**src/rtl/fsm_sym_pkg.sv**
```systemverilog
// Shared types and constants for the FSM symbol feeder.
package fsm_sym_pkg;

  // One symbol as driven onto the FSM inputs: {in1, in0}.
  typedef logic [1:0] sym_t;

  typedef enum logic {
    IDLE  = 1'b0,
    SHIFT = 1'b1
  } shift_state_t;

  localparam int   SYMS_PER_BYTE = 4;
  localparam sym_t DEF_IDLE_SYM  = 2'b00;

  // Symbol k of a byte; the LSB pair is symbol 0.
  function automatic sym_t byte_sym(input logic [7:0] b, input logic [1:0] k);
    return b[{k, 1'b0} +: 2];
  endfunction

endpackage

```
**src/rtl/fsm_sym_fifo.sv**
```systemverilog
// Synchronous DEPTH x 8 byte FIFO with sync clear; pointers wrap modulo DEPTH.
module fsm_sym_fifo #(
  parameter int DEPTH = 4
) (
  input  logic                     clk,
  input  logic                     clr,
  input  logic                     push,
  input  logic                     pop,
  input  logic [7:0]               wdata,
  output logic [7:0]               rdata,
  output logic                     full,
  output logic                     empty,
  output logic [$clog2(DEPTH):0]   count
);

  localparam int PW = $clog2(DEPTH);

  logic [7:0]    mem [DEPTH];
  logic [PW-1:0] wr_ptr;
  logic [PW-1:0] rd_ptr;
  logic          do_push;
  logic          do_pop;

  assign full    = (count == (PW+1)'(DEPTH));
  assign empty   = (count == '0);
  assign do_push = push && !full;
  assign do_pop  = pop && !empty;
  assign rdata   = mem[rd_ptr];

  // Storage, pointers and occupancy; clear wins over push/pop.
  always_ff @(posedge clk) begin
    if (clr) begin
      wr_ptr <= '0;
      rd_ptr <= '0;
      count  <= '0;
    end else begin
      if (do_push) begin
        mem[wr_ptr] <= wdata;
        wr_ptr      <= wr_ptr + PW'(1);
      end
      if (do_pop) begin
        rd_ptr <= rd_ptr + PW'(1);
      end
      case ({do_push, do_pop})
        2'b10:   count <= count + (PW+1)'(1);
        2'b01:   count <= count - (PW+1)'(1);
        default: count <= count;
      endcase
    end
  end

endmodule

```
**src/rtl/fsm_sym_feeder.sv**
```systemverilog
// Byte-to-symbol feeder: buffers bytes and shifts them out as 2-bit symbols
// onto the in0/in1 inputs of a 2-input control FSM.
//
// Handshake: a byte transfers on a rising edge where s_valid && s_ready.
// s_valid may be raised at any time and s_data must be stable while it is up;
// s_ready depends only on registered occupancy and on rst/clr, never on s_valid.
module fsm_sym_feeder
  import fsm_sym_pkg::*;
#(
  parameter int   DEPTH    = 4,
  parameter sym_t IDLE_SYM = DEF_IDLE_SYM
) (
  input  logic                   clk,
  input  logic                   rst,
  input  logic                   clr,
  input  logic                   en,
  input  logic [7:0]             s_data,
  input  logic                   s_valid,
  output logic                   s_ready,
  output logic                   in0,
  output logic                   in1,
  output logic                   sym_valid,
  output logic [$clog2(DEPTH):0] level,
  output logic                   busy,
  output shift_state_t           dbg_state
);

  localparam logic [1:0] LAST_IDX = 2'(SYMS_PER_BYTE - 1);

  logic         flush;
  logic         push;
  logic         pop;
  logic         full;
  logic         empty;
  logic [7:0]   head;

  shift_state_t state, state_n;
  logic [1:0]   idx, idx_n;
  logic [7:0]   shreg, shreg_n;
  sym_t         sym_q, sym_n;
  logic         vld_q, vld_n;

  assign flush   = rst || clr;
  assign s_ready = !rst && !clr && !full;
  assign push    = s_valid && s_ready;

  fsm_sym_fifo #(.DEPTH(DEPTH)) u_fifo (
    .clk   (clk),
    .clr   (flush),
    .push  (push),
    .pop   (pop),
    .wdata (s_data),
    .rdata (head),
    .full  (full),
    .empty (empty),
    .count (level)
  );

  // Shifter next state: load a byte from the FIFO head, step through its
  // symbols while enabled, chain straight into the next byte at the last one.
  always_comb begin
    state_n = state;
    idx_n   = idx;
    shreg_n = shreg;
    sym_n   = sym_q;
    vld_n   = vld_q;
    pop     = 1'b0;
    case (state)
      IDLE: begin
        if (en && !empty) begin
          pop     = 1'b1;
          shreg_n = head;
          idx_n   = 2'd0;
          sym_n   = byte_sym(head, 2'd0);
          vld_n   = 1'b1;
          state_n = SHIFT;
        end else begin
          sym_n = IDLE_SYM;
          vld_n = 1'b0;
        end
      end
      SHIFT: begin
        if (en) begin
          if (idx != LAST_IDX) begin
            idx_n = idx + 2'd1;
            sym_n = byte_sym(shreg, idx + 2'd1);
          end else if (!empty) begin
            pop     = 1'b1;
            shreg_n = head;
            idx_n   = 2'd0;
            sym_n   = byte_sym(head, 2'd0);
          end else begin
            sym_n   = IDLE_SYM;
            vld_n   = 1'b0;
            state_n = IDLE;
          end
        end
      end
      default: begin
        sym_n   = IDLE_SYM;
        vld_n   = 1'b0;
        state_n = IDLE;
      end
    endcase
  end

  // Shifter state and registered symbol outputs; rst and clr drop any partial byte.
  always_ff @(posedge clk) begin
    if (flush) begin
      state <= IDLE;
      idx   <= 2'd0;
      shreg <= 8'h00;
      sym_q <= IDLE_SYM;
      vld_q <= 1'b0;
    end else begin
      state <= state_n;
      idx   <= idx_n;
      shreg <= shreg_n;
      sym_q <= sym_n;
      vld_q <= vld_n;
    end
  end

  assign in0       = sym_q[0];
  assign in1       = sym_q[1];
  assign sym_valid = vld_q;
  assign busy      = vld_q || (level != '0);
  assign dbg_state = state;

endmodule

```
**config.mk**
```make
export PLATFORM = ihp-sg13g2
export DESIGN_NAME = fsm_sym_feeder
export DESIGN_NICKNAME = d
export VERILOG_FILES = /design/src/rtl/fsm_sym_pkg.sv /design/src/rtl/fsm_sym_fifo.sv /design/src/rtl/fsm_sym_feeder.sv
export SDC_FILE = /design/constraint.sdc
export NUM_CORES = 1
export LEC_CHECK = 0
export BUFFER_PORTS_ARGS = -buffer_cell sg13g2_buf_2
export CORE_MARGIN = 20
export CORE_UTILIZATION = 40
export CTS_BUF_LIST = sg13g2_buf_16
export CTS_CLUSTER_SIZE = 5
export DETAILED_ROUTE_END_ITERATION = 6
export GPL_ROUTABILITY_DRIVEN = 0
export SYNTH_ARGS = -nofsm -noshare
export SYNTH_HDL_FRONTEND = slang
export SYNTH_SLANG_ARGS = --single-unit
```
**constraint.sdc**
```tcl
create_clock -name clk -period 1.25 [get_ports clk]
set_input_delay 0.125 -clock clk [delete_from_list [all_inputs] [get_ports clk]]
set_output_delay 0.125 -clock clk [all_outputs]
set_load 0.1 [all_outputs]
```
---- After elaboration in Yosys (flattened, before gate mapping) ----
Memories as Yosys holds them, arrays and structs flattened. A register that Yosys moved wholly into a read port is not among the register bits.
Cells that the tools add are included.
cells by class
  $add $sub $neg .......................... 5
  multiply operators ...................... 0
  divide/modulo/power cells ............... 0
  $lt $le $gt $ge ......................... 0
  equal/unequal tests ..................... 10
  shifts and indexed selects .............. 1
  muxes and demuxes ....................... 33
  bitwise gates (word level) .............. 1
  reduce and logical (&&, ||, !) cells .... 18
operator list
  operator             count
  $mux 8               4
  $mux 2               10
  $pmux 8 s2           1
  $mux 1               12
  $ne 2x2->1 const B   6
  $pmux 2 s2           2
  $shiftx 8x4->2       1
  $add 2x1->2 const B  3
  $logic_and 1x1->1    6
  $pmux 1 s2           3
  $pmux 3 s2           1
  $reduce_and 3->1     2
  $logic_not 1->1      4
  $reduce_and 4->1     1
  $add 3x1->3 const B  1
  $eq 3x3->1 const B   1
  $logic_not 3->1      1
  $ne 3x2->1 const B   1
  $reduce_bool 3->1    1
  $sub 3x1->3 const B  1
  $eq 2x1->1 const B   1
  $eq 2x2->1 const B   1
  $logic_or 1x1->1     2
  $reduce_bool 2->1    1
  $not 1->1            1
storage, ports and cells
  register bits ........................... 21
  bits in latches ......................... 0
  memory bits (writable) .................. 32
  memory bits (read-only) ................. 0
  memories ................................ 1
memories
  memory      depth  bits a word  rd ports  clocked after memory_dff  write ports  line                text
  u_fifo.mem  4      8            1         1                         1            fsm_sym_fifo.sv:18  logic [7:0] mem [DEPTH];

---- Depth between registers and ports, before layout ----
  depth after elaboration ................. 8
  mapped depth ............................ 8
  depth with buffers taken out ............ 5

---- Cells and area by module ----
From an unflattened synthesis, not the netlist that was laid out.
second synthesis, totals
  cell total of the unflattened synthesis .. 217
  area total of the unflattened synthesis .. 4771.7 um^2
by module, submodules not included
  module          instances  cells each  area each (um^2)  seq. area each (um^2)
  fsm_sym_fifo    1          134         3518.1            2008.5
  fsm_sym_feeder  1          83          1253.6            587.9

---- Least setup slack after synthesis ----
OpenSTA, ideal clock, no wires.
  kind .................................... register -> register
  start ................................... reg u_fifo.count[0]
  end ..................................... mem u_fifo.mem[0][0]
  setup time .............................. 0.122 ns
  data arrival time ....................... 1.745 ns
  required time ........................... 1.128 ns
  slack ................................... -0.617 ns
  stages on the path, launching flop included .. 6
  cells stage by stage .................... dfrbpq_1 -> nor2_1 -> a21oi_2 -> nand2_2 -> nor3_2 -> mux2_1
on the way
  cells in the longest elaborated chain, start to end .. 8
RTL lines
  what                          line                  text
  start, declared               fsm_sym_fifo.sv:13    output logic [$clog2(DEPTH):0] count
  start signal, assigned        fsm_sym_fifo.sv:45    2'b10: count <= count + (PW+1)'(1);
  start signal, assigned        fsm_sym_fifo.sv:46    2'b01: count <= count - (PW+1)'(1);
  start signal, assigned        fsm_sym_fifo.sv:47    default: count <= count;
  $eq 3x3->1                    fsm_sym_fifo.sv:24    assign full = (count == (PW+1)'(DEPTH));
  $logic_not 1->1               fsm_sym_feeder.sv:44  assign s_ready = !rst && !clr && !full;
  $logic_and 1x1->1             fsm_sym_feeder.sv:44
  via s_ready                   fsm_sym_feeder.sv:19  output logic s_ready,
  $logic_and 1x1->1             fsm_sym_feeder.sv:45  assign push = s_valid && s_ready;
  $logic_and 1x1->1             fsm_sym_fifo.sv:26    assign do_push = push && !full;
  $mux 1                        fsm_sym_fifo.sv:37    if (do_push) begin
  $mux 1                        fsm_sym_fifo.sv:32    if (clr) begin
  $mux 1 (not written as such)  fsm_sym_fifo.sv:38    mem[wr_ptr] <= wdata;
  end, declared                 fsm_sym_fifo.sv:18
The timed path passes the listed nets, and every way through them passes these cells.

---- Final worst setup path ----
  start ................................... reg u_fifo.count[0]
  end ..................................... mem u_fifo.mem[1][2]
on the way
  cells in the longest elaborated chain, start to end .. 8
RTL lines
  what                              line
  $eq 3x3->1 (*)                    fsm_sym_fifo.sv:24
  $logic_not 1->1 (*)               fsm_sym_fifo.sv:26, fsm_sym_feeder.sv:44
  $logic_and 1x1->1                 fsm_sym_feeder.sv:44
  $logic_and 1x1->1                 fsm_sym_feeder.sv:45
  $logic_and 1x1->1 (*)             fsm_sym_fifo.sv:26
  $mux 1 (*)                        fsm_sym_fifo.sv:37
  $mux 1 (*)                        fsm_sym_fifo.sv:32
  $mux 1 (not written as such) (*)  fsm_sym_fifo.sv:38
Every way passes the cells marked *; elsewhere a longest branch is shown, timed or not.

==> impl.org <==
** Status
- The flow ran to the end, and the final reports show no timing, DRC or antenna violations.

** CTS
- Buffers inserted to repair hold after CTS numbered 0.
- In this run, CTS created clock tree buffers numbering 9.
- After clock tree synthesis, the clock-pin slew on the worst setup and hold paths is 20 ps.
- Clock Tree Buf Depth :: 2
- TritonCTS built the clock tree.
- The H-tree was split into 3 levels.
- Post-CTS Repair Setup Buffers :: 0
- Clock Latency Late Sink :: 160 ps
- Count of clock tree sinks :: 53
- The tree is rooted in a buf_16.
- Post_cts resized :: 0

** Logic synthesis
- Total of flip-flops plus latches after synthesis :: 53
- For this run, the register share of the synthesized area comes to 0.574.
- Post-Syn Area :: 4520 µm²
- After technology mapping, the gate count stands at 203.
- In this run the mean area of a mapped cell was 22.3 µm².
- Synth warnings :: 1
- Unique masters post-synth :: 28

** Pwr
- Final total power :: 0.00430 W
- Maximum vdd ir drop :: 11.0 mV
- The share of total power dissipated in combinational logic is 0.065.
- The analysis attributes to net switching a power of 0.000689 W.
- In this run the static leakage power is 358 nW.
- The internal portion of the total power is 0.00362 W.
- Of the total power, the share spent switching nets is 0.160.
- Sequential cell fraction of total power :: 0.571
- The share of total power dissipated in the clock network is 0.364.
- Power density over cell area :: 771 nW/µm²

** Setup path
- Maximum fanout encountered on the critical timing path :: 8
- Path type of the worst setup path :: reg -> reg
- Arrival time at the worst endpoint :: 1210 ps
- CP startpoint kind :: flop
- STA puts the critical path data required time at 1290 ps.
- STA classifies the critical path endpoint as a flop.

** Floorplan
- Core area :: 10,800 µm²
- Count of pins on the block boundary :: 22
- For this configuration, the core starts out at a cell density of 0.418.
- Overall die height :: 146 µm
- DIE AREA :: 21,400 µm²
- The die is 146 µm wide.
- Tap cells :: 0
- Site Rows :: 27

** Routing
- Drt first pass iters :: 4
- Residual antenna-violating net count after detailed routing :: 0
- Wires add up to 6820 µm.
- Drt wl/cell :: 22.7 µm
- The detailed router finished its first iteration with 57 violations.
- Vias per inst :: 5.46
- Total via count in the routed design :: 1,637
- After detailed routing, the number of remaining DRC violations is 0.

** Finish
- Most used cells in the layout excluding fill and tap cells :: 53 x tiehi, 50 x dfrbpq_1, 34 x mux2_1, 23 x buf_2, 18 x nand2_1
- In the final layout, the share of cells above drive strength 1 is 0.140.
- The area growth from synthesis to layout is 23.4%.
- Commonest non-fill, non-tap cell in the layout :: tiehi
- ANT cells :: 0
- Final nets :: 308
- The filler cells instantiated in the layout total 604.
- Final instance area :: 5580 µm²

** STA
- Hold Violations, Final :: 0
- Setup repair after global routing left no endpoint under its margin.
- Setup Viol. Count Final :: 0
- Minimum period implied by the final worst setup slack :: 1170 ps
- Max-slew violations :: 0
- At the pin with the least slew margin, the transition time is 283 ps.
- The max-fanout violation count came to 0.
- In this run the tightest slew margin relative to its limit is 0.887.
- Post-Route Skew :: 2.59 ps
- Dividing the final minimum period by the clock period gives 0.936.
- In the post-route analysis, the smallest setup slack over all paths is 79.8 ps.
- Derived from the worst setup path, the maximum achievable clock frequency is 855 MHz.

** GRT
- The number of global-route vias before repair came to 1,712.
- Global-route wire length before repair :: 10,700 µm
- Number of antenna violations at the first check in global routing :: 0
- Summed over all layers, the global routing overflow is 0.
- In the global route stage, overall resource usage came out at 0.0456.
- Largest net degree at the start of global routing :: 9

** Placement
- Once placement finished, the instance area stood at 5130 µm².
- Placed wire-length estimate :: 5120 µm
- In this run the tool buffered the top-level ports with 21 buffer cells.
- OpenSTA, run right after detailed placement, puts the worst setup slack at 90.0 ps.

** Worst hold path
- HP Class :: in -> reg

** Job
- Max-cap violation count :: 0
-- cells in the mapped netlist --
library cell  number  area share
nor2b_1            2      0.0040
a21oi_1           18       0.036
dfrbpq_1          53        0.57
a21oi_2            1      0.0032
a22oi_1            3      0.0072
xor2_1             2      0.0064
nand2_1           18       0.029
tiehi              1      0.0016
nor2_1            11       0.018
inv_1              3      0.0036
nand3b_1           4       0.011
buf_1              5      0.0080
or2_1              2      0.0040
nor4_1             1      0.0024
and2_1             2      0.0040
nand2b_1           4      0.0080
mux2_1            34        0.14
nand3_1            7       0.014
a21o_1             2      0.0056
nor3_2             1      0.0036
o21ai_1            7       0.014
nand2_2            1      0.0024
mux4_1             8       0.067
a221oi_1           1      0.0032
buf_2              2      0.0040
nor3_1             3      0.0060
xnor2_1            2      0.0064
buf_4              5       0.016
-- power by group through the flow --
| stage | combinational [W] | clock, W | sequential, W |
|---|---|---|---|
| 5_1_grt | 0.000305 | 0.00165 | 0.00246 |
| 2_1_floorplan | 0.000195 | 0 | 0.00249 |
| 3_3_place_gp | 0.000277 | 0 | 0.00247 |
| 6_report | 0.000280 | 0.00157 | 0.00246 |
| 3_5_place_dp | 0.000280 | 0 | 0.00248 |
| 4_1_cts | 0.000281 | 0.00160 | 0.00246 |
-- per-layer routing --
metal   wire, µm  GRT usage  vias up
Metal4       118          0        0
Metal1         -          -      907
Metal2      3520      0.111      713
Metal3      3180     0.0757       17
Metal5         0          0        -
-- logic make-up (layout without fill, tap and decap cells) --
kind of cell / after synthesis / in the layout / share of synthesized area
and+or+nand+nor: 56 / 56 / 0.106
DFF: 53 / 53 / 0.574
muxes: 42 / 42 / 0.204
AOI/OAI and AO/OA: 32 / 32 / 0.0694
buffers and inverters: 15 / 60 / 0.0317
xor gates and xnor gates: 4 / 4 / 0.0128
other: 1 / 53 / 0.00161
-- final cells by class --
class / instances / area, µm² / area share
clock buffer: 9 / 408 / 0.0731
clock inverter: 7 / 38.1 / 0.00683
inverter: 3 / 16.3 / 0.00293
multi-input combinational: 134 / 1790 / 0.320
sequential: 53 / 2600 / 0.466
tie: 53 / 385 / 0.0689
timing repair buffer: 41 / 347 / 0.0621
-- stage by stage --
stage                     hold slack [ps]  std cells  utilization  setup TNS, ps
after global routing                  168        300        0.516              0
after global placement                291        284        0.474              0
final                                 176        300        0.516              0
after floorplan                       254        255            -          -9410
after CTS                             166        300        0.516              0
after detailed placement              297        284        0.474              0
-- flip-flops by register name, summed over array words and instances (netlist names), named ones only --
register / flops
u_fifo.rd_ptr: 2
u_fifo.mem: 32
shreg: 6
u_fifo.wr_ptr: 2
u_fifo.count: 3
dbg_state: 1
idx: 2
sym_q: 2
sym_valid: 1
-- worst max-delay path, stage by stage (launching register included) --
cell      delay (ps)
dfrbpq_2         230
nor2_2            80
a21oi_2          110
and2_2           150
nand3b_1         130
buf_2            190
mux2_1           170
-- worst paths after layout --
kind,startpoint,to,slack [ps],cells after the start
max,u_fifo.count[0],u_fifo.mem[1][2],80,6
min,s_data[3],u_fifo.mem[0][3],180,2
max reg2reg,u_fifo.count[0],u_fifo.mem[1][2],80,6
min reg2reg,shreg[4],shreg[4],300,2
No activity file was read; power rests on OpenSTA's default activity.
